This design was run with modified .lib files in place of the original ASAP7 PDK's. Gate delays, capacitances and power were changed (see the excerpt below), so these are not the results of the original ASAP7. The PDK's .lef, .gds and wire RC files are unchanged.

`config.mk`:
```
export PLATFORM = asap7
export DESIGN_NAME = dionysus_sdram_arbiter
export DESIGN_NICKNAME = d
export VERILOG_FILES = /design/src/rtl/dionysus_sdram_arbiter.sv
export SDC_FILE = /design/constraint.sdc
export NUM_CORES = 1
export LEC_CHECK = 0
export BC_NLDM_LIB_FILES = /design/modified/asap7sc7p5t_AO_RVT_FF_nldm_211120.lib /design/modified/asap7sc7p5t_INVBUF_RVT_FF_nldm_220122.lib /design/modified/asap7sc7p5t_OA_RVT_FF_nldm_211120.lib /design/modified/asap7sc7p5t_SIMPLE_RVT_FF_nldm_211120.lib /design/modified/asap7sc7p5t_SEQ_RVT_FF_nldm_220123.lib
export BUFFER_PORTS_ARGS = -buffer_cell BUFx4_ASAP7_75t_R
export CORE_UTILIZATION = 57
export CORNER = BC
export CTS_BUF_LIST = BUFx8_ASAP7_75t_R BUFx16f_ASAP7_75t_R
export CTS_CLUSTER_DIAMETER = 20
export DETAILED_ROUTE_END_ITERATION = 12
export GPL_ROUTABILITY_DRIVEN = 0
export PLACE_DENSITY = 0.9
export SYNTH_ARGS = -nofsm -noshare
export SYNTH_HDL_FRONTEND = slang
export SYNTH_SLANG_ARGS = --single-unit
```
`constraint.sdc`:
```
# times in ps, capacitances in fF
create_clock -name clk -period 250 [get_ports clk]
set_input_delay 12.5 -clock clk [delete_from_list [all_inputs] [get_ports clk]]
set_output_delay 12.5 -clock clk [all_outputs]
set_load 2 [all_outputs]
```
`src/rtl/dionysus_sdram_arbiter.sv`:
```
// dionysus_sdram_arbiter
// Shares the SDRAM command/address bus between the write path, the read path
// and periodic auto-refresh once initialisation has finished. Reader and
// writer are served round-robin; refresh asks the current owner to yield.
// Optional build macro: SDRAM_ARB_STATS_EN adds refresh statistics outputs.
module dionysus_sdram_arbiter #(
  parameter logic [15:0] AR_TIMEOUT = 16'd1500,
  parameter logic [7:0]  T_RFC      = 8'd7,
  parameter logic [15:0] MAX_GRANT  = 16'd256
) (
  input  logic        clk,
  input  logic        rst,
  input  logic        init_done,
  input  logic        wr_req,
  input  logic        wr_release,
  output logic        wr_grant,
  input  logic [2:0]  wr_command,
  input  logic [11:0] wr_address,
  input  logic [1:0]  wr_bank,
  input  logic        rd_req,
  input  logic        rd_release,
  output logic        rd_grant,
  input  logic [2:0]  rd_command,
  input  logic [11:0] rd_address,
  input  logic [1:0]  rd_bank,
  output logic        yield,
  output logic [2:0]  command,
  output logic [11:0] address,
  output logic [1:0]  bank,
  output logic        data_oe,
  output logic        busy
`ifdef SDRAM_ARB_STATS_EN
  ,
  output logic [15:0] refresh_total,
  output logic [15:0] refresh_latency_max
`endif
);

  localparam logic [2:0] ST_INIT      = 3'd0;
  localparam logic [2:0] ST_IDLE      = 3'd1;
  localparam logic [2:0] ST_WR        = 3'd2;
  localparam logic [2:0] ST_RD        = 3'd3;
  localparam logic [2:0] ST_REF_ISSUE = 3'd4;
  localparam logic [2:0] ST_REF_WAIT  = 3'd5;

  localparam logic [2:0] CMD_NOP = 3'b111;
  localparam logic [2:0] CMD_AR  = 3'b001;

  logic [2:0]  state_r;
  logic [2:0]  state_next_s;
  logic        last_owner_r;   // 1 = write path owned last, 0 = read path
  logic [15:0] timer_r;
  logic        pending_r;
  logic [7:0]  rfc_cnt_r;
  logic [15:0] grant_cnt_r;    // owned cycles so far, including the current one
  logic        owned_s;
  logic        other_req_s;

  assign owned_s = (state_r == ST_WR) || (state_r == ST_RD);

  // Next-state selection; refresh beats requests, ties go to the side not served last
  always_comb begin
    state_next_s = state_r;
    if (!init_done) begin
      state_next_s = ST_INIT;
    end else begin
      case (state_r)
        ST_INIT: state_next_s = ST_IDLE;
        ST_IDLE: begin
          if (pending_r) begin
            state_next_s = ST_REF_ISSUE;
          end else if (wr_req && (!rd_req || !last_owner_r)) begin
            state_next_s = ST_WR;
          end else if (rd_req) begin
            state_next_s = ST_RD;
          end else begin
            state_next_s = ST_IDLE;
          end
        end
        ST_WR: begin
          if (wr_release) begin
            state_next_s = ST_IDLE;
          end else begin
            state_next_s = ST_WR;
          end
        end
        ST_RD: begin
          if (rd_release) begin
            state_next_s = ST_IDLE;
          end else begin
            state_next_s = ST_RD;
          end
        end
        ST_REF_ISSUE: state_next_s = ST_REF_WAIT;
        ST_REF_WAIT: begin
          if (rfc_cnt_r == 8'd0) begin
            state_next_s = ST_IDLE;
          end else begin
            state_next_s = ST_REF_WAIT;
          end
        end
        default: state_next_s = ST_INIT;
      endcase
    end
  end

  // State register
  always_ff @(posedge clk or negedge rst) begin
    if (!rst) begin
      state_r <= ST_INIT;
    end else begin
      state_r <= state_next_s;
    end
  end

  // Remember who released last so the other side wins the next tie
  always_ff @(posedge clk or negedge rst) begin
    if (!rst) begin
      last_owner_r <= 1'b0;
    end else if ((state_r == ST_WR) && (state_next_s == ST_IDLE)) begin
      last_owner_r <= 1'b1;
    end else if ((state_r == ST_RD) && (state_next_s == ST_IDLE)) begin
      last_owner_r <= 1'b0;
    end else begin
      last_owner_r <= last_owner_r;
    end
  end

  // tRFC countdown, loaded while the AR command is on the bus
  always_ff @(posedge clk or negedge rst) begin
    if (!rst) begin
      rfc_cnt_r <= 8'd0;
    end else if (state_r == ST_REF_ISSUE) begin
      rfc_cnt_r <= T_RFC - 8'd1;
    end else if ((state_r == ST_REF_WAIT) && (rfc_cnt_r != 8'd0)) begin
      rfc_cnt_r <= rfc_cnt_r - 8'd1;
    end else begin
      rfc_cnt_r <= rfc_cnt_r;
    end
  end

  // Refresh timer and sticky pending flag; frozen in INIT and during refresh
  always_ff @(posedge clk or negedge rst) begin
    if (!rst) begin
      timer_r   <= AR_TIMEOUT;
      pending_r <= 1'b0;
    end else if (!init_done) begin
      timer_r   <= AR_TIMEOUT;
      pending_r <= 1'b0;
    end else if ((state_r == ST_REF_WAIT) && (rfc_cnt_r == 8'd0)) begin
      timer_r   <= AR_TIMEOUT;
      pending_r <= 1'b0;
    end else if ((state_r == ST_IDLE) || owned_s) begin
      // Pending rises together with the timer reaching zero
      if (timer_r <= 16'd1) begin
        pending_r <= 1'b1;
      end else begin
        pending_r <= pending_r;
      end
      if (timer_r != 16'd0) begin
        timer_r <= timer_r - 16'd1;
      end else begin
        timer_r <= timer_r;
      end
    end else begin
      timer_r   <= timer_r;
      pending_r <= pending_r;
    end
  end

  // Owned-cycle counter; primed in IDLE so the first owned cycle counts as one
  always_ff @(posedge clk or negedge rst) begin
    if (!rst) begin
      grant_cnt_r <= 16'd0;
    end else if (state_r == ST_IDLE) begin
      grant_cnt_r <= 16'd1;
    end else if (owned_s) begin
      if (grant_cnt_r != MAX_GRANT) begin
        grant_cnt_r <= grant_cnt_r + 16'd1;
      end else begin
        grant_cnt_r <= grant_cnt_r;
      end
    end else begin
      grant_cnt_r <= 16'd0;
    end
  end

  assign wr_grant = (state_r == ST_WR);
  assign rd_grant = (state_r == ST_RD);
  assign data_oe  = wr_grant;
  assign busy     = (state_r != ST_IDLE) && (state_r != ST_INIT);

  // Yield request towards the current owner only
  always_comb begin
    other_req_s = 1'b0;
    yield       = 1'b0;
    if (state_r == ST_WR) begin
      other_req_s = rd_req;
    end else begin
      other_req_s = wr_req;
    end
    if (owned_s) begin
      yield = pending_r || ((grant_cnt_r == MAX_GRANT) && other_req_s);
    end else begin
      yield = 1'b0;
    end
  end

  // Pad command mux: zero-latency pass-through of the owner, AR or NOP otherwise
  always_comb begin
    command = CMD_NOP;
    address = 12'd0;
    bank    = 2'd0;
    case (state_r)
      ST_WR: begin
        command = wr_command;
        address = wr_address;
        bank    = wr_bank;
      end
      ST_RD: begin
        command = rd_command;
        address = rd_address;
        bank    = rd_bank;
      end
      ST_REF_ISSUE: begin
        command = CMD_AR;
        address = 12'd0;
        bank    = 2'd0;
      end
      default: begin
        command = CMD_NOP;
        address = 12'd0;
        bank    = 2'd0;
      end
    endcase
  end

`ifdef SDRAM_ARB_STATS_EN
  logic [15:0] total_r;
  logic [15:0] lat_r;
  logic [15:0] lat_max_r;

  // Refresh statistics: AR count and worst pending-to-issue latency
  always_ff @(posedge clk or negedge rst) begin
    if (!rst) begin
      total_r   <= 16'd0;
      lat_r     <= 16'd0;
      lat_max_r <= 16'd0;
    end else if (!init_done) begin
      total_r   <= 16'd0;
      lat_r     <= 16'd0;
      lat_max_r <= 16'd0;
    end else begin
      if (!pending_r) begin
        lat_r <= 16'd0;
      end else if ((state_r != ST_REF_ISSUE) && (state_r != ST_REF_WAIT) &&
                   (lat_r != 16'hFFFF)) begin
        lat_r <= lat_r + 16'd1;
      end else begin
        lat_r <= lat_r;
      end
      if (state_r == ST_REF_ISSUE) begin
        if (total_r != 16'hFFFF) begin
          total_r <= total_r + 16'd1;
        end else begin
          total_r <= total_r;
        end
        if (lat_r > lat_max_r) begin
          lat_max_r <= lat_r;
        end else begin
          lat_max_r <= lat_max_r;
        end
      end else begin
        total_r   <= total_r;
        lat_max_r <= lat_max_r;
      end
    end
  end

  assign refresh_total       = total_r;
  assign refresh_latency_max = lat_max_r;
`endif

endmodule
```
`asap7_excerpts/config.mk`:
```
# Excerpt of asap7/config.mk
# A value set with ?= is a default, which the design's own settings replace.
export DONT_USE_CELLS          = *x1p*_ASAP7* *xp*_ASAP7*
export DONT_USE_CELLS          += SDF* ICG*
export IO_PLACER_H             ?= M4
export IO_PLACER_V             ?= M5
export MIN_ROUTING_LAYER       ?= M2
export MIN_CLK_ROUTING_LAYER   ?= M4
export MAX_ROUTING_LAYER       ?= M7
```
`asap7_excerpts/tech.lef`:
```
# Excerpt of asap7/lef/asap7_tech_1x_201209.lef
LAYER M1
  TYPE ROUTING ;
  DIRECTION VERTICAL ;
  PITCH 0.036 ;
  WIDTH 0.018 ;
END M1
LAYER M2
  TYPE ROUTING ;
  DIRECTION HORIZONTAL ;
  WIDTH 0.018 ;
  PITCH 0.045 0.036 ;
END M2
LAYER M3
  TYPE ROUTING ;
  DIRECTION VERTICAL ;
  PITCH 0.036 ;
  WIDTH 0.018 ;
END M3
LAYER M4
  TYPE ROUTING ;
  DIRECTION HORIZONTAL ;
  PITCH 0.048 ;
  WIDTH 0.024 ;
END M4
LAYER M5
  TYPE ROUTING ;
  DIRECTION VERTICAL ;
  PITCH 0.048 ;
  WIDTH 0.024 ;
END M5
LAYER M6
  TYPE ROUTING ;
  DIRECTION HORIZONTAL ;
  PITCH 0.064 ;
  WIDTH 0.032 ;
END M6
LAYER M7
  TYPE ROUTING ;
  DIRECTION VERTICAL ;
  PITCH 0.064 ;
  WIDTH 0.032 ;
  TYPE ROUTING ;
  DIRECTION VERTICAL ;
END M7
# Excerpt of asap7/lef/asap7sc7p5t_28_R_1x_220121a.lef
SITE asap7sc7p5t
  CLASS CORE ;
  SIZE 0.054 BY 0.270 ;
END asap7sc7p5t
```
`asap7_excerpts/setRC.tcl`:
```
# Excerpt of asap7/setRC.tcl
# kohm/um and fF/um, for estimates until the routed wires are extracted.
set_layer_rc -layer M2 -resistance 4.62311E-02 -capacitance 1.84542E-01
set_layer_rc -layer M3 -resistance 3.63251E-02 -capacitance 1.53955E-01
set_layer_rc -layer M4 -resistance 2.03083E-02 -capacitance 1.89434E-01
set_layer_rc -layer M5 -resistance 1.93005E-02 -capacitance 1.71593E-01
set_layer_rc -layer M6 -resistance 1.18619E-02 -capacitance 1.76146E-01
set_layer_rc -layer M7 -resistance 1.25311E-02 -capacitance 1.47030E-01
set_wire_rc -signal -resistance 3.23151E-02 -capacitance 1.73323E-01
set_wire_rc -clock -resistance 5.13971E-02 -capacitance 1.44549E-01
```
`asap7_excerpts/modified/cells.lib`:
```
/* modified .lib (not the original values) */
/* An excerpt, not the whole library; the values are the modified ones that the flow read. It holds,
   for a selection of cell families, the type with the most instances after synthesis (run 1). It
   also covers part of the worst setup path after layout (run 1). Delay tables are given for some
   arcs of that path, cut to the rows and columns near its slews and loads. Of an arc's conditions,
   only those that set its delay on the path are kept. Further tables are examples, with their first
   few index points only. Units and nominal conditions, the same in each file, are given once. Other
   cells, attributes and tables are omitted. */
/* /design/modified/asap7sc7p5t_AO_RVT_FF_nldm_211120.lib (modified) */
library (asap7sc7p5t_AO_RVT_FF_nldm_211120) {
  delay_model : table_lookup;
  capacitive_load_unit (1,ff);
  leakage_power_unit : "1pW";
  time_unit : "1ps";
  voltage_unit : "1V";
  nom_voltage : 0.77;
  lu_table_template (delay_template_7x7_x1) {
    variable_1 : input_net_transition;
    variable_2 : total_output_net_capacitance;
  }
  power_lut_template (power_template_7x7_x1) {
    variable_1 : input_transition_time;
    variable_2 : total_output_net_capacitance;
  }
  cell (AO21x1_ASAP7_75t_R) {
    area : 0.08748;
    leakage_power () {
      value : 56.5904;
    }
    pin (Y) {
      direction : output;
      function : "(A1 * A2) + (B)";
      timing () {
        related_pin : "A1";
        timing_sense : positive_unate;
        timing_type : combinational;
        cell_rise (delay_template_7x7_x1) {
          index_1 ("5, 10, 20");
          index_2 ("0.72, 1.44");
          values ( \
            "13.0438, 15.4501", \
            "13.9726, 16.3828", \
            "15.5103, 17.9647" \
          );
        }
      }
      internal_power () {
        related_pin : "B";
        when : "(!A1 * !A2)";
        rise_power (power_template_7x7_x1) {
          index_1 ("5, 10");
          index_2 ("0.72, 1.44, 2.88");
          values ( \
            "0.103387, 0.108251, 0.112469", \
            "0.0984231, 0.102425, 0.106791" \
          );
        }
      }
    }
    pin (A1) {
      direction : input;
      capacitance : 0.675809;
      rise_capacitance : 0.675809;
      fall_capacitance : 0.666641;
    }
    pin (A2) {
      direction : input;
      capacitance : 0.691249;
      rise_capacitance : 0.691249;
      fall_capacitance : 0.691061;
    }
    pin (B) {
      direction : input;
      capacitance : 0.691565;
      rise_capacitance : 0.683232;
      fall_capacitance : 0.691565;
    }
  }
}
/* /design/modified/asap7sc7p5t_INVBUF_RVT_FF_nldm_220122.lib (modified) */
library (asap7sc7p5t_INVBUF_RVT_FF_nldm_211120) {
  lu_table_template (delay_template_7x7_x1) {
    variable_1 : input_net_transition;
    variable_2 : total_output_net_capacitance;
  }
  cell (BUFx2_ASAP7_75t_R) {
    area : 0.0729;
    leakage_power () {
      value : 64.3642;
    }
    pin (Y) {
      direction : output;
      function : "A";
    }
    pin (A) {
      direction : input;
      capacitance : 0.640517;
      rise_capacitance : 0.640517;
      fall_capacitance : 0.640144;
    }
  }
  cell (BUFx3_ASAP7_75t_R) {
    area : 0.08748;
    pin (Y) {
      direction : output;
      function : "A";
      timing () {
        related_pin : "A";
        timing_sense : positive_unate;
        timing_type : combinational;
        cell_rise (delay_template_7x7_x1) {
          index_1 ("40, 80");
          index_2 ("11.52, 23.04, 46.08");
          values ( \
            "21.1802, 28.5543, 43.2539", \
            "24.6569, 32.0753, 46.7783" \
          );
        }
      }
    }
    pin (A) {
      direction : input;
      capacitance : 0.769799;
      rise_capacitance : 0.769636;
      fall_capacitance : 0.769799;
    }
  }
  cell (INVx1_ASAP7_75t_R) {
    area : 0.04374;
    leakage_power () {
      value : 34.247;
    }
    pin (Y) {
      direction : output;
      function : "!A";
      timing () {
        related_pin : "A";
        timing_sense : negative_unate;
        timing_type : combinational;
        cell_rise (delay_template_7x7_x1) {
          index_1 ("40, 80");
          index_2 ("2.88, 5.76");
          values ( \
            "15.4373, 22.0382", \
            "20.7799, 29.6664" \
          );
        }
      }
    }
    pin (A) {
      direction : input;
      capacitance : 0.533298;
      rise_capacitance : 0.533269;
      fall_capacitance : 0.533298;
    }
  }
}
/* /design/modified/asap7sc7p5t_OA_RVT_FF_nldm_211120.lib (modified) */
library (asap7sc7p5t_OA_RVT_FF_nldm_211120) {
  lu_table_template (delay_template_7x7_x1) {
    variable_1 : input_net_transition;
    variable_2 : total_output_net_capacitance;
  }
  cell (OA21x2_ASAP7_75t_R) {
    area : 0.10206;
    leakage_power () {
      value : 74.5876;
    }
    pin (Y) {
      direction : output;
      function : "(A1 * B) + (A2 * B)";
    }
    pin (A1) {
      direction : input;
      capacitance : 0.587439;
      rise_capacitance : 0.579614;
      fall_capacitance : 0.587439;
    }
    pin (A2) {
      direction : input;
      capacitance : 0.616065;
      rise_capacitance : 0.616065;
      fall_capacitance : 0.616;
    }
    pin (B) {
      direction : input;
      capacitance : 0.604505;
      rise_capacitance : 0.604505;
      fall_capacitance : 0.597789;
    }
  }
  cell (OAI22x1_ASAP7_75t_R) {
    area : 0.1458;
    pin (Y) {
      direction : output;
      function : "(!A1 * !A2) + (!B1 * !B2)";
      timing () {
        related_pin : "B1";
        timing_sense : negative_unate;
        timing_type : combinational;
        when : "(A1 * A2 * !B2)";
        cell_rise (delay_template_7x7_x1) {
          index_1 ("10, 20");
          index_2 ("0.72, 1.44");
          values ( \
            "11.6896, 13.8318", \
            "14.0036, 16.3764" \
          );
        }
      }
    }
    pin (A1) {
      direction : input;
      capacitance : 1.13776;
      rise_capacitance : 1.12223;
      fall_capacitance : 1.13776;
    }
    pin (A2) {
      direction : input;
      capacitance : 1.26843;
      rise_capacitance : 1.26843;
      fall_capacitance : 1.26752;
    }
    pin (B1) {
      direction : input;
      capacitance : 1.04917;
      rise_capacitance : 1.04786;
      fall_capacitance : 1.04917;
    }
    pin (B2) {
      direction : input;
      capacitance : 1.1868;
      rise_capacitance : 1.1868;
      fall_capacitance : 1.17117;
    }
  }
}
/* /design/modified/asap7sc7p5t_SIMPLE_RVT_FF_nldm_211120.lib (modified) */
library (asap7sc7p5t_SIMPLE_RVT_FF_nldm_250407) {
  lu_table_template (delay_template_7x7) {
    variable_1 : input_net_transition;
    variable_2 : total_output_net_capacitance;
  }
  power_lut_template (power_template_7x7) {
    variable_1 : input_transition_time;
    variable_2 : total_output_net_capacitance;
  }
  cell (AND2x2_ASAP7_75t_R) {
    area : 0.08748;
    cell_leakage_power : 62.1449;
    leakage_power () {
      value : 62.1449;
    }
    pin (Y) {
      direction : output;
      function : "(A * B)";
      timing () {
        related_pin : "B";
        timing_sense : positive_unate;
        timing_type : combinational;
        cell_rise (delay_template_7x7) {
          index_1 ("20, 40");
          index_2 ("11.52, 23.04, 46.08");
          values ( \
            "36.7829, 53.6485, 87.1649", \
            "40.9085, 57.8071, 91.303" \
          );
        }
      }
      internal_power () {
        related_pin : "B";
        rise_power (power_template_7x7) {
          index_1 ("5, 10, 20");
          index_2 ("1.44, 2.88, 5.76");
          values ( \
            "0.519727, 0.537082, 0.553787", \
            "0.511868, 0.527038, 0.545433", \
            "0.501978, 0.511361, 0.531065" \
          );
        }
      }
    }
    pin (A) {
      direction : input;
      capacitance : 0.599459;
      rise_capacitance : 0.599459;
      fall_capacitance : 0.58749;
    }
    pin (B) {
      direction : input;
      capacitance : 0.611632;
      rise_capacitance : 0.610707;
      fall_capacitance : 0.611632;
    }
  }
  cell (NAND2x1_ASAP7_75t_R) {
    area : 0.08748;
    cell_leakage_power : 76.6739;
    leakage_power () {
      value : 76.6739;
    }
    pin (Y) {
      direction : output;
      function : "(!A) + (!B)";
    }
    pin (A) {
      direction : input;
      capacitance : 0.949502;
      rise_capacitance : 0.949502;
      fall_capacitance : 0.919873;
    }
    pin (B) {
      direction : input;
      capacitance : 0.950884;
      rise_capacitance : 0.949467;
      fall_capacitance : 0.950884;
    }
  }
  cell (NAND3x1_ASAP7_75t_R) {
    area : 0.16038;
    pin (Y) {
      direction : output;
      function : "(!A) + (!B) + (!C)";
      timing () {
        related_pin : "A";
        timing_sense : negative_unate;
        timing_type : combinational;
        cell_fall (delay_template_7x7) {
          index_1 ("20, 40");
          index_2 ("1.44, 2.88");
          values ( \
            "6.24972, 8.55594", \
            "7.57156, 10.6204" \
          );
        }
      }
    }
    pin (A) {
      direction : input;
      capacitance : 1.2502;
      rise_capacitance : 1.24632;
      fall_capacitance : 1.2502;
    }
    pin (B) {
      direction : input;
      capacitance : 1.21612;
      rise_capacitance : 1.21612;
      fall_capacitance : 1.17663;
    }
    pin (C) {
      direction : input;
      capacitance : 1.1734;
      rise_capacitance : 1.1734;
      fall_capacitance : 1.12966;
    }
  }
  cell (NOR2x1_ASAP7_75t_R) {
    area : 0.08748;
    cell_leakage_power : 44.9554;
    leakage_power () {
      value : 44.9554;
    }
    pin (Y) {
      direction : output;
      function : "(!A * !B)";
      timing () {
        related_pin : "A";
        timing_sense : negative_unate;
        timing_type : combinational;
        cell_rise (delay_template_7x7) {
          index_1 ("5, 10, 20");
          index_2 ("0.72, 1.44, 2.88");
          values ( \
            "5.07968, 6.49394, 9.26006", \
            "5.9921, 7.4515, 10.2315", \
            "7.16759, 8.9076, 11.9966" \
          );
        }
      }
    }
    pin (A) {
      direction : input;
      capacitance : 1.06765;
      rise_capacitance : 1.0317;
      fall_capacitance : 1.06765;
    }
    pin (B) {
      direction : input;
      capacitance : 1.08211;
      rise_capacitance : 1.08211;
      fall_capacitance : 1.08019;
    }
  }
  cell (OR3x1_ASAP7_75t_R) {
    area : 0.08748;
    cell_leakage_power : 69.8944;
    leakage_power () {
      value : 69.8944;
    }
    pin (Y) {
      direction : output;
      function : "(A) + (B) + (C)";
      timing () {
        related_pin : "A";
        timing_sense : positive_unate;
        timing_type : combinational;
        cell_rise (delay_template_7x7) {
          index_1 ("5, 10");
          index_2 ("0.72, 1.44");
          values ( \
            "11.1838, 13.514", \
            "12.7593, 15.0924" \
          );
        }
      }
    }
    pin (A) {
      direction : input;
      capacitance : 0.725601;
      rise_capacitance : 0.725601;
      fall_capacitance : 0.724238;
    }
    pin (B) {
      direction : input;
      capacitance : 0.680638;
      rise_capacitance : 0.667621;
      fall_capacitance : 0.680638;
    }
    pin (C) {
      direction : input;
      capacitance : 0.717357;
      rise_capacitance : 0.702811;
      fall_capacitance : 0.717357;
    }
  }
  cell (TIEHIx1_ASAP7_75t_R) {
    area : 0.04374;
    cell_leakage_power : 0.536205;
    leakage_power () {
      value : 0.536205;
    }
    pin (H) {
      direction : output;
      function : "1";
    }
  }
  cell (XOR2x2_ASAP7_75t_R) {
    area : 0.16038;
    cell_leakage_power : 208.19;
    leakage_power () {
      value : 208.19;
    }
    pin (Y) {
      direction : output;
      function : "(A * !B) + (!A * B)";
      timing () {
        related_pin : "A";
        timing_sense : non_unate;
        timing_type : combinational;
        cell_rise (delay_template_7x7) {
          index_1 ("5, 10, 20");
          index_2 ("1.44, 2.88");
          values ( \
            "21.1238, 23.4879", \
            "22.4656, 24.8335", \
            "24.7992, 27.1691" \
          );
        }
      }
    }
    pin (A) {
      direction : input;
      capacitance : 0.876327;
      rise_capacitance : 0.808473;
      fall_capacitance : 0.876327;
    }
    pin (B) {
      direction : input;
      capacitance : 0.951931;
      rise_capacitance : 0.951931;
      fall_capacitance : 0.946176;
    }
  }
}
/* /design/modified/asap7sc7p5t_SEQ_RVT_FF_nldm_220123.lib (modified) */
library (asap7sc7p5t_SEQ_RVT_FF_nldm_220123) {
  lu_table_template (delay_template_7x7) {
    variable_1 : input_net_transition;
    variable_2 : total_output_net_capacitance;
  }
  power_lut_template (passive_power_template_7x1) {
    variable_1 : input_transition_time;
  }
  cell (DFFASRHQNx1_ASAP7_75t_R) {
    area : 0.37908;
    leakage_power () {
      value : 146.817;
    }
    pin (QN) {
      direction : output;
      function : "IQN";
      timing () {
        related_pin : "CLK";
        timing_sense : non_unate;
        timing_type : rising_edge;
        cell_fall (delay_template_7x7) {
          index_1 ("5, 10");
          index_2 ("5.76, 11.52");
          values ( \
            "46.2397, 58.9791", \
            "47.4984, 60.2373" \
          );
        }
      }
    }
    pin (CLK) {
      direction : input;
      capacitance : 0.483026;
      rise_capacitance : 0.483026;
      fall_capacitance : 0.48284;
      internal_power () {
        when : "(!D * !RESETN * !SETN * !QN)";
        rise_power (passive_power_template_7x1) {
          index_1 ("5, 10, 20");
          values ( \
            "0.2007, 0.197796, 0.194983" \
          );
        }
      }
    }
    pin (D) {
      direction : input;
      capacitance : 0.598492;
      rise_capacitance : 0.598492;
      fall_capacitance : 0.595691;
    }
    pin (RESETN) {
      direction : input;
      capacitance : 0.770793;
      rise_capacitance : 0.770793;
      fall_capacitance : 0.768291;
    }
    pin (SETN) {
      direction : input;
      capacitance : 1.11788;
      rise_capacitance : 1.11563;
      fall_capacitance : 1.11788;
    }
    ff (IQN,IQNN) {
      clear : "!SETN";
      clocked_on : "CLK";
      next_state : "!D";
      preset : "!RESETN";
    }
  }
}
```
The following results are with the modified .lib, not the original.
* Cells and area after synthesis (run 1), for the excerpt's cell types
Cells by type:
- DFFASRHQNx1 | count 45, total area 17.059 um^2
- AND2x2 | count 42, total area 3.674 um^2
- AO21x1 | count 27, total area 2.362 um^2
- INVx1 | count 26, total area 1.137 um^2
- NAND2x1 | count 18, total area 1.575 um^2
- OR3x1 | count 18, total area 1.575 um^2
- OA21x2 | count 15, total area 1.531 um^2
- BUFx2 | count 15, total area 1.094 um^2
- NAND3x1 | count 8, total area 1.283 um^2
- NOR2x1 | count 4, total area 0.350 um^2
- XOR2x2 | count 3, total area 0.481 um^2
- BUFx3 | count 3, total area 0.262 um^2
- OAI22x1 | count 1, total area 0.146 um^2
- TIEHIx1 | count 1, total area 0.044 um^2
- types not in the excerpt (23) | count 104, total area 12.466 um^2
- all cells | count 330, total area 45.038 um^2

* Slew, load and delay along the final worst setup path (run 1)
Loads are pin plus wire capacitance. Wire resistance can move a delay away from a plain table lookup.
Launch: path type reg2out, launch clock arrival 25.8 ps
Arc by arc:
- DFFASRHQNx1 | pins CLK->QN, edge in and out rise->fall, input wire delay 0.0 ps, input slew 9.4 ps, output load 10.03 fF, cell delay 55.5 ps
- INVx1 | pins A->Y, edge in and out fall->rise, input wire delay 2.2 ps, input slew 54.3 ps, output load 5.18 fF, cell delay 23.0 ps
- AND2x2 | pins B->Y, edge in and out rise->rise, input wire delay 0.5 ps, input slew 31.6 ps, output load 12.57 fF, cell delay 38.5 ps
- BUFx3 | pins A->Y, edge in and out rise->rise, input wire delay 3.5 ps, input slew 50.0 ps, output load 14.34 fF, cell delay 22.2 ps
- NAND3x1 | pins A->Y, edge in and out rise->fall, input wire delay 2.6 ps, input slew 26.4 ps, output load 2.06 fF, cell delay 7.7 ps
- OAI22x1 | pins B1->Y, edge in and out fall->rise, input wire delay 0.3 ps, input slew 11.2 ps, output load 0.77 fF, cell delay 12.1 ps
- BUFx4 | pins A->Y, edge in and out rise->rise, input wire delay 0.1 ps, input slew 17.5 ps, output load 2.29 fF, cell delay 15.3 ps
At the end point: data arrival time 209.5 ps, data required time 237.5 ps, slack 28.0 ps

The following results are with the modified .lib, not the original.
==> results_dict.tcl, run 1 <==
set metrics [dict create \
    m2_length_um 303 \
    m3RoutedLength_um 455 \
    cts_buffer_depth 2 \
    cts_htree_levels 2 \
    leakage_dissipation_nw 23.9 \
    fin_crit_sh_pct 88.8 \
    rsz_0062_raised_after_global_routing "no" \
    vias_per_cell 7.02 \
    post-route-drc-count 0 \
    synth.ff_latch_count 45 \
    cts.reportedPaths.clkPinSlew_ps 9 \
    proportion_of_layout_cells_with_a_drive_suffix_above_1_pct 37.6 \
    totalWireLength_um 901 \
    critical_path.endpoint "yield" \
    yosys_warnings 1 \
    crit-reg2reg-launch "grant_cnt_r[0]$_DFFE_PN0P_" \
    dpl_cell_area_um2 54.4 \
    placement_rows 32 \
    core_area_um2 76.5 \
    worstSkewPairLatency_ps 26 \
    worst-r2r-setup-slack_ps 34 \
    layout.cells.most_common_list "62 x BUFx4_ASAP7_75t_R, 45 x DFFASRHQNx1_ASAP7_75t_R, 45 x TIEHIx1_ASAP7_75t_R" \
    setup_viol_count_final 0 \
    layout.cells.most_common "BUFx4_ASAP7_75t_R" \
    grt_pass1_vias 3209 \
    grt_max_degree 46 \
    die_area_um2 119 \
    post_cts_resized 0 \
    drt_iter0_drc 108 \
    num_antenna_cells 0 \
    max_cap_violations 0 \
    post_synthesis_sequential_area_ratio_pct 37.9 \
    power.total_mw 0.436 \
    m4RoutedLength_um 89 \
    routedWlPerCell_um 1.81 \
    outcome "completed" \
    die_width_um 10.9 \
    skew_ps 1.79 \
    crit-reg2reg-capture "grant_cnt_r[11]$_DFFE_PN0P_" \
    worstSetupEndpointType "primary output" \
    fp.dieH_um 10.9 \
    sum_of_negative_setup_slack_ps 0 \
    post-cts-setup-buffer-count 0 \
    stdcell_area_um2 55.6 \
    worst_r2r_path_depth 4 \
    worst_setup_path_startpoint "state_r[1]$_DFF_PN0_" \
    clock-root-buffer "BUFx8_ASAP7_75t_R" \
    postRouteAntennaNets 0 \
    clock_sink_count 45 \
    placement.io_buffers 62 \
    grt_pass1_wl_mm 1.48 \
    slew_viol_final 0 \
    utilization_pct 72.7 \
    synth_area_per_cell_um2 0.136 \
    powerDensity_nw_per_um2 7840 \
    cts_made_buffers 5 \
    finalCriticalPeriod_ps 222 \
    fin_nets 474 \
    crit_path_start_kind "register" \
    max_slew.worst_pin.slew_ps 65.1 \
    achievable-frequency_ghz 4.51 \
    synthesis.area_um2 45.0 \
    timing.critical_path.arrival_ps 209 \
    final_hold_violation_count 0 \
    tritoncts_clock_tree "built" \
    grt_use_total_pct 9.27 \
    post_synth_num_cell_types 37 \
    critPathKind "reg -> out" \
    max-slew-margin-rel_pct 79.6 \
    firstDrtPassIters 4 \
    pin_count 63 \
    initial_utilization_pct 58.9 \
    vdd_drop_max_mv 3.44 \
    syn2layout_area_growth_pct 23.5 \
    path_max_fanout 17 \
    via_count 3497 \
    cts.hold.buffers_added 1 \
    crit_required_ps 238 \
    dp.final_hpwl_um 706 \
    netlist_instances 330 \
    timing.hold.worst.class "in -> async" \
    gr-total-overflow 0 \
]
[synthesized netlist by cell type]
cell                     count  area share [%]
INVx1_ASAP7_75t_R           26             2.5
NOR2x1_ASAP7_75t_R           4            0.78
OA21x2_ASAP7_75t_R          15             3.4
AND3x2_ASAP7_75t_R           1            0.23
OR4x1_ASAP7_75t_R            4            0.91
NOR3x1_ASAP7_75t_R           1            0.36
AO221x1_ASAP7_75t_R          1            0.32
OR3x1_ASAP7_75t_R           18             3.5
AO32x1_ASAP7_75t_R           2            0.52
AND3x1_ASAP7_75t_R          23             4.5
OR5x1_ASAP7_75t_R            4             1.0
AND2x2_ASAP7_75t_R          42             8.2
OA211x2_ASAP7_75t_R          4             1.0
OR2x4_ASAP7_75t_R            1            0.26
AND5x2_ASAP7_75t_R           1            0.65
BUFx2_ASAP7_75t_R           15             2.4
TIEHIx1_ASAP7_75t_R          1           0.097
XNOR2x2_ASAP7_75t_R          1            0.36
OR5x2_ASAP7_75t_R            1            0.29
OAI21x1_ASAP7_75t_R         11             2.8
NAND2x1_ASAP7_75t_R         18             3.5
AOI21x1_ASAP7_75t_R          9             2.3
AND4x2_ASAP7_75t_R           1            0.26
AND5x1_ASAP7_75t_R           7             1.8
XOR2x2_ASAP7_75t_R           3             1.1
AND4x1_ASAP7_75t_R          15             3.4
OR3x4_ASAP7_75t_R            2            0.58
OAI22x1_ASAP7_75t_R          1            0.32
AO31x2_ASAP7_75t_R           4             2.1
AOI211x1_ASAP7_75t_R         2            0.78
NAND3x1_ASAP7_75t_R          8             2.8
DFFASRHQNx1_ASAP7_75t_R     45              38
OA31x2_ASAP7_75t_R           4             1.9
BUFx3_ASAP7_75t_R            3            0.58
OA22x2_ASAP7_75t_R           2            0.65
AO21x1_ASAP7_75t_R          27             5.2
OR2x2_ASAP7_75t_R            3            0.58
[kinds of logic after synthesis]
group	Yosys count	synth area share, %
compound gates	82	21.5
simple gates	154	33.6
xor+xnor	4	1.42
other cells	1	0.0971
buf+inv	44	5.54
flops	45	37.9
[flip-flops by register name, summed over array words and instances (netlist names)]
register	cells
grant_cnt_r	16
last_owner_r	1
pending_r	1
rfc_cnt_r	8
state_r	3
timer_r	16
[per-stage QoR]
stage | hold WS [ps] | cells | setup WS [ps]
after CTS | 4.37 | 498 | 32.3
after detailed placement | 24.0 | 489 | 35.1
after global routing | 4.42 | 498 | 23.9
after floorplan | -8.65 | 374 | 58.9
final | 4.63 | 498 | 28.0
after global placement | 23.5 | 489 | 37.9
[where the power goes]
part	switching (mW)	internal, mW	leakage [nW]	total [mW]
sequential	0.0128	0.111	3.67	0.123
clock	0.0910	0.0772	0.752	0.168
combinational	0.0751	0.0694	19.5	0.144
total	0.179	0.257	23.9	0.436
[worst min path at each step]
stage | startpoint | to | slack, ps | depth (start not counted)
floorplan | rst | timer_r[10]$_DFFE_PN1P_ | -9 | 0
global placement | rst | grant_cnt_r[8]$_DFFE_PN0P_ | 24 | 1
detailed placement | rst | grant_cnt_r[6]$_DFFE_PN0P_ | 24 | 1
CTS | init_done | state_r[2]$_DFF_PN0_ | 4 | 2
global route | init_done | state_r[2]$_DFF_PN0_ | 4 | 2
finish | rst | timer_r[14]$_DFFE_PN0P_ | 5 | 2
[cell type report]
class	instances	area, um^2
timing repair buffer	70	7.01
tie	45	1.97
tap	64	1.87
inverter	26	1.14
multi-input combinational	240	25.4
fill	384	20.9
clock inverter	3	0.248
sequential	45	17.1
clock buffer	5	0.875
[critical path: stages, from the launching register on]
cell                     delay (ps)
DFFASRHQNx1_ASAP7_75t_R          56
INVx1_ASAP7_75t_R                23
AND2x2_ASAP7_75t_R               39
BUFx3_ASAP7_75t_R                22
NAND3x1_ASAP7_75t_R               8
OAI22x1_ASAP7_75t_R              12
BUFx4_ASAP7_75t_R                15
[layer usage]
| layer | global-route usage [%] | vias to the layer above | share of wire (%) |
|---|---|---|---|
| M1 | - | 1342 | - |
| M2 | 20.6 | 1837 | 34 |
| M3 | 19.0 | 256 | 50 |
| M4 | 2.14 | 62 | 9.9 |
| M5 | 3.44 | 0 | 5.9 |
| M6 | 0 | 0 | 0 |
| M7 | 0 | - | 0 |
Power figures use the tool's default switching activity.
==> run 2: changes to the inputs <==
--- a/config.mk
+++ b/config.mk
@@ -7,13 +7,14 @@
 export LEC_CHECK = 0
 export BC_NLDM_LIB_FILES = /design/modified/asap7sc7p5t_AO_RVT_FF_nldm_211120.lib /design/modified/asap7sc7p5t_INVBUF_RVT_FF_nldm_220122.lib /design/modified/asap7sc7p5t_OA_RVT_FF_nldm_211120.lib /design/modified/asap7sc7p5t_SIMPLE_RVT_FF_nldm_211120.lib /design/modified/asap7sc7p5t_SEQ_RVT_FF_nldm_220123.lib
 export BUFFER_PORTS_ARGS = -buffer_cell BUFx4_ASAP7_75t_R
-export CORE_UTILIZATION = 57
+export CORE_UTILIZATION = 51
 export CORNER = BC
 export CTS_BUF_LIST = BUFx8_ASAP7_75t_R BUFx16f_ASAP7_75t_R
 export CTS_CLUSTER_DIAMETER = 20
 export DETAILED_ROUTE_END_ITERATION = 12
 export GPL_ROUTABILITY_DRIVEN = 0
-export PLACE_DENSITY = 0.9
+export PLACE_DENSITY = 0.86
+export RECOVER_POWER = 25
 export SYNTH_ARGS = -nofsm -noshare
 export SYNTH_HDL_FRONTEND = slang
 export SYNTH_SLANG_ARGS = --single-unit
==> constraint.sdc (replaced) <==
# times in ps, capacitances in fF
create_clock -name clk -period 180 [get_ports clk]
set_input_delay 9 -clock clk [delete_from_list [all_inputs] [get_ports clk]]
set_output_delay 9 -clock clk [all_outputs]
set_load 2 [all_outputs]
The following results are with the modified .lib, not the original.
==> run 2 against run 1 <==
Via count grew 8.2%. Clock power grew 43%. Cell area grew 7.3%. Highest routed layer unchanged. Combinational power grew 58%. Power grew 44%. Clock-buffer cell count is the same. Critical endpoint unchanged. Non-clock buffer count grew 45. Clock skew grew 0.18 ps. Wire length grew 7.0%. Critical path depth shrank 1. Worst setup slack lost 28 ps. Utilization shrank 3.1 points.
==> results_dict.tcl, run 2 (synthesis gave the netlist of run 1 again) <==
set metrics [dict create \
    clock_sink_count 45 \
    filler_cell_count 384 \
    max_cap_violations 0 \
    syn2layout_area_growth_pct 32.4 \
    fp.dieH_um 11.4 \
    initial_utilization_pct 52.5 \
    die_area_um2 130 \
    finalCriticalPeriod_ps 180 \
    leakage_dissipation_nw 28.0 \
    cts_buffer_depth 2 \
    final_hold_violation_count 0 \
    max_slew.worst_pin.slew_ps 116 \
    critPathKind "reg -> out" \
    via_count 3784 \
    drt_iter0_drc 60 \
    layout.area.seq_um2 17.1 \
    slew_viol_final 0 \
    cts_made_buffers 5 \
    max-slew-margin-rel_pct 63.9 \
    achievable-frequency_ghz 5.56 \
    timing.hold.worst.class "in -> reg" \
    crit_path_start_kind "register" \
    worstSetupEndpointType "primary output" \
    fin_crit_sh_pct 99.9 \
    tritoncts_clock_tree "built" \
    skew_ps 1.97 \
    cts_htree_levels 2 \
    core_area_um2 85.8 \
    post-route-drc-count 0 \
    powerDensity_nw_per_um2 10600 \
    rsz_0062_raised_after_global_routing "yes" \
    postRouteAntennaNets 0 \
    multi_input_area_um2 25.5 \
    num_antenna_cells 0 \
    grt_use_total_pct 9.18 \
    cts.reportedPaths.clkPinSlew_ps 10 \
    die_width_um 11.4 \
    grt_pass1_wl_mm 1.56 \
    vias_per_cell 6.92 \
    clock-root-buffer "BUFx8_ASAP7_75t_R" \
    fin_nets 519 \
    grt_pass1_vias 3625 \
    placement_rows 34 \
    power.total_mw 0.630 \
    totalWireLength_um 964 \
    crit_required_ps 171 \
    placement.io_buffers 62 \
    m2_length_um 299 \
    vdd_drop_max_mv 4.06 \
    m4RoutedLength_um 87 \
    gr-total-overflow 0 \
    timing.critical_path.arrival_ps 171 \
    m3RoutedLength_um 501 \
    layout.cells.most_common_list "61 x BUFx4_ASAP7_75t_R, 50 x BUFx3_ASAP7_75t_R, 45 x DFFASRHQNx1_ASAP7_75t_R, 45 x TIEHIx1_ASAP7_75t_R, 42 x AND2x2_ASAP7_75t_R" \
    utilization_pct 69.6 \
    grt_max_degree 46 \
    setup_viol_count_final 0 \
    layout.cells.most_common "BUFx4_ASAP7_75t_R" \
    proportion_of_layout_cells_with_a_drive_suffix_above_1_pct 44.1 \
    worstSkewPairLatency_ps 27 \
    outcome "completed" \
    pin_count 63 \
    biggestRegsByFlops "grant_cnt_r (16), timer_r (16), rfc_cnt_r (8)" \
    dp.final_hpwl_um 751 \
    routedWlPerCell_um 1.76 \
    path_max_fanout 21 \
    firstDrtPassIters 4 \
]
[run 2: critical path, cell delays in order, from the launching register on]
cell	delay [ps]
DFFASRHQNx1_ASAP7_75t_R	46
BUFx3_ASAP7_75t_R	21
AND4x1_ASAP7_75t_R	31
AOI21x1_ASAP7_75t_R	10
OAI22x1_ASAP7_75t_R	14
BUFx4_ASAP7_75t_R	16
[run 2: area by class of cell]
class                           instances  area share (%)
Clock buffer                            5            1.47
Clock inverter                          3           0.416
Inverter                               26            1.91
Multi-Input combinational cell        240            42.7
Sequential cell                        45            28.6
Tap cell                               68            3.32
Tie cell                               45            3.30
Timing Repair Buffer                  115            18.3
[run 2: final timing paths]
kind | startpoint | end | slack (ps) | depth (start not counted)
worst max-delay path | state_r[0]$_DFF_PN0_ | yield | 0.1 | 5
worst min-delay path | init_done | state_r[0]$_DFF_PN0_ | 7 | 3
worst max register to register | grant_cnt_r[4]$_DFFE_PN0P_ | grant_cnt_r[8]$_DFFE_PN0P_ | 2 | 5
worst min register to register | timer_r[15]$_DFFE_PN0P_ | timer_r[15]$_DFFE_PN0P_ | 35 | 1
max in group asynchronous | rst | timer_r[2]$_DFFE_PN1P_ | 125 | 2
min in group asynchronous | rst | timer_r[11]$_DFFE_PN0P_ | 8 | 2
[run 2: timing repair]
item | CTS | global route
setup buffers | 0 | 3
hold buffers | 3 | 0
setup endpoints to repair | 0 | 3
gates resized for setup | 0 | 0
endpoints found under the hold margin | 45 | 0
[run 2: report_power, final]
group | internal, mW | switching (mW)
registers | 0.154 | 0.00860
clock network | 0.107 | 0.132
logic | 0.110 | 0.118
[run 2: stage by stage]
step	setup slack, ps	instances	hold WS [ps]	TNS [ps]	cell area [um^2]
2_1_floorplan	-10.8	374	-12.1	-40.6	47.0
3_3_place_gp	3.49	533	19.3	0	58.1
3_5_place_dp	2.60	533	19.2	0	58.1
4_1_cts	1.28	544	1.75	0	59.4
5_1_grt	-1.45	547	6.68	-4.27	59.6
6_report	0.114	547	7.05	0	59.6
[run 2: layer usage]
| layer | up-vias | share of wire [%] | GRT usage, % |
|---|---|---|---|
| M6 | 0 | 0 | 0 |
| M7 | - | 0 | 0 |
| M5 | 0 | 7.8 | 3.74 |
| M4 | 73 | 9.0 | 1.47 |
| M3 | 281 | 52 | 19.7 |
| M2 | 1998 | 31 | 19.6 |
| M1 | 1432 | - | - |
==> run 3: changes to the inputs <==
==> constraint.sdc (replaced) <==
# times in ps, capacitances in fF
create_clock -name clk -period 160 [get_ports clk]
set_input_delay 8 -clock clk [delete_from_list [all_inputs] [get_ports clk]]
set_output_delay 8 -clock clk [all_outputs]
set_load 2 [all_outputs]
The following results are with the modified .lib, not the original.
==> run 3 against run 2 <==
The flow now finishes with violations (negative setup slack). Utilization up 9.7 points. Clock-buffer cell count stayed put. Clock skew is 0.22 ps lower. Critical path type is now reg -> reg. Critical endpoint is now grant_cnt_r[13]$_DFFE_PN0P_. Largest power group is now combinational logic.
==> results_dict.tcl, run 3 (synthesis gave the netlist of run 1 again) <==
set metrics [dict create \
    core_area_um2 85.8 \
    die_area_um2 130 \
    die_width_um 11.4 \
    worst_r2r_path_depth 5 \
    vdd_drop_max_mv 4.49 \
    proportion_of_layout_cells_with_a_drive_suffix_above_1_pct 53.0 \
    worstSetupEndpointType "register" \
    setup_viol_count_final 30 \
    grt_pass1_vias 3668 \
    rsz_0062_raised_after_global_routing "yes" \
    final_hold_violation_count 0 \
    max-slew-margin-rel_pct 63.5 \
    firstDrtPassIters 3 \
    fin_crit_sh_pct 112 \
    grt_pass1_wl_mm 1.66 \
    initial_utilization_pct 52.5 \
    final.setup.worst_slack_ps -19.3 \
    vias_per_cell 6.79 \
    crit-reg2reg-capture "grant_cnt_r[13]$_DFFE_PN0P_" \
    biggestRegsByFlops "grant_cnt_r (16), timer_r (16), rfc_cnt_r (8)" \
    postRouteAntennaNets 0 \
    pin_count 63 \
    tritoncts_clock_tree "built" \
    outcome "finished, violations left" \
    critPathKind "reg -> reg" \
    cts_htree_levels 2 \
    filler_cell_count 354 \
    worst-r2r-setup-slack_ps -19 \
    crit_required_ps 175 \
    clock_sink_count 45 \
    leakage_dissipation_nw 35.6 \
    layout.cells.most_common "BUFx3_ASAP7_75t_R" \
    min_to "state_r[2]$_DFF_PN0_" \
    sum_of_negative_setup_slack_ps -186 \
    powerDensity_nw_per_um2 11500 \
    clock-root-buffer "BUFx8_ASAP7_75t_R" \
    grt_max_degree 40 \
    via_count 4076 \
    timing.critical_path.arrival_ps 194 \
    fin_nets 572 \
    grt_use_total_pct 9.95 \
    num_antenna_cells 0 \
    layout.cells.most_common_list "85 x BUFx3_ASAP7_75t_R, 49 x BUFx4_ASAP7_75t_R, 45 x DFFASRHQNx1_ASAP7_75t_R, 45 x TIEHIx1_ASAP7_75t_R, 27 x AND2x2_ASAP7_75t_R" \
    syn2layout_area_growth_pct 50.8 \
    min_path_cells 3 \
    hold_wc_startpoint "init_done" \
    timing.hold.worst.class "in -> reg" \
    finalCriticalPeriod_ps 179 \
    placement.io_buffers 62 \
    cts_made_buffers 5 \
    max_slew.worst_pin.slew_ps 117 \
    worstSkewPairLatency_ps 27 \
    multi_input_area_um2 27.9 \
    placement_rows 34 \
    crit-reg2reg-launch "grant_cnt_r[3]$_DFFE_PN0P_" \
    cts.reportedPaths.clkPinSlew_ps 10 \
    cts_buffer_depth 2 \
    totalWireLength_mm 1.20 \
    achievable-frequency_ghz 5.58 \
    gr-total-overflow 0 \
    skew_ps 1.75 \
    drt_iter0_drc 82 \
    failed_checks "negative setup slack" \
    post-route-drc-count 0 \
    max_cap_violations 0 \
    fp.dieH_um 11.4 \
    routedWlPerCell_um 2.00 \
    path_max_fanout 9 \
    slew_viol_final 0 \
    fin_worst_hold_slack_ps 7.78 \
    layout.area.seq_um2 17.1 \
    dp.final_hpwl_um 797 \
    crit_path_start_kind "register" \
]
## run 3: cell types whose count changed in the layout (fill, tap and decap cells not counted), moves of 3 or more
cell | before | now
AND2x2_ASAP7_75t_R | 42 | 27
AND2x4_ASAP7_75t_R | 0 | 15
AND3x1_ASAP7_75t_R | 23 | 20
AND3x4_ASAP7_75t_R | 0 | 3
AND5x1_ASAP7_75t_R | 7 | 3
AND5x2_ASAP7_75t_R | 1 | 5
BUFx2_ASAP7_75t_R | 4 | 8
BUFx3_ASAP7_75t_R | 50 | 85
BUFx4_ASAP7_75t_R | 61 | 49
BUFx4f_ASAP7_75t_R | 0 | 12
BUFx6f_ASAP7_75t_R | 0 | 14
## run 3: power by group
group	switching, mW	total [mW]	internal, mW
registers	0.0103	0.183	0.173
logic	0.158	0.315	0.157
clock network	0.159	0.282	0.123
## run 3: critical path, stage by stage, from the launching register on
cell,delay [ps]
DFFASRHQNx1_ASAP7_75t_R,35
OR5x2_ASAP7_75t_R,46
OR4x1_ASAP7_75t_R,31
BUFx3_ASAP7_75t_R,15
OR3x1_ASAP7_75t_R,28
AOI21x1_ASAP7_75t_R,11
## run 3: area by class of cell
type | instances | share of cell area, %
clock buffer | 5 | 1.29
multi-input combinational | 240 | 41.1
clock inverter | 3 | 0.751
sequential | 45 | 25.1
timing repair buffer | 168 | 24.2
inverter | 26 | 1.72
tie | 45 | 2.90
tap | 68 | 2.92
## run 3: worst max-delay path by stage
stage                                          start                           to  slack [ps]  depth (start not counted)
final                     grant_cnt_r[3]$_DFFE_PN0P_  grant_cnt_r[13]$_DFFE_PN0P_         -19                          5
after global routing      grant_cnt_r[4]$_DFFE_PN0P_  grant_cnt_r[13]$_DFFE_PN0P_         -22                          5
after CTS                 grant_cnt_r[3]$_DFFE_PN0P_  grant_cnt_r[13]$_DFFE_PN0P_         -17                          5
after detailed placement  grant_cnt_r[4]$_DFFE_PN0P_  grant_cnt_r[13]$_DFFE_PN0P_         -17                          5
after global placement    grant_cnt_r[4]$_DFFE_PN0P_  grant_cnt_r[13]$_DFFE_PN0P_         -15                          5
after floorplan           grant_cnt_r[0]$_DFFE_PN0P_  grant_cnt_r[13]$_DFFE_PN0P_         -31                          5
## run 3: metal layers
metal	vias to the layer above	wire length (um)	track usage [%]
M1	1536	-	-
M2	2188	366	21.1
M3	310	659	22.1
M4	42	137	2.33
M5	0	36	2.48
M6	0	0	0
M7	-	0	0
## run 3: timing repair
action,4_1_cts,5_1_grt
pin swaps,17,44
setup buffers,4,27
setup endpoints to repair,44,45
gates cloned,0,5
gates resized for setup,7,46
hold endpoints to repair,40,0
hold buffers,4,0
## run 3: through the flow
step	power (mW)	area (um^2)	cells	utilization [%]	setup slack, ps
5_1_grt	0.805	67.9	600	79.2	-22.1
4_1_cts	0.731	63.3	568	73.8	-17.4
3_5_place_dp	0.445	60.9	552	71.0	-17.0
2_1_floorplan	0.349	47.8	374	-	-30.6
6_report	0.780	67.9	600	79.2	-19.3
3_3_place_gp	0.441	60.9	552	71.0	-14.5
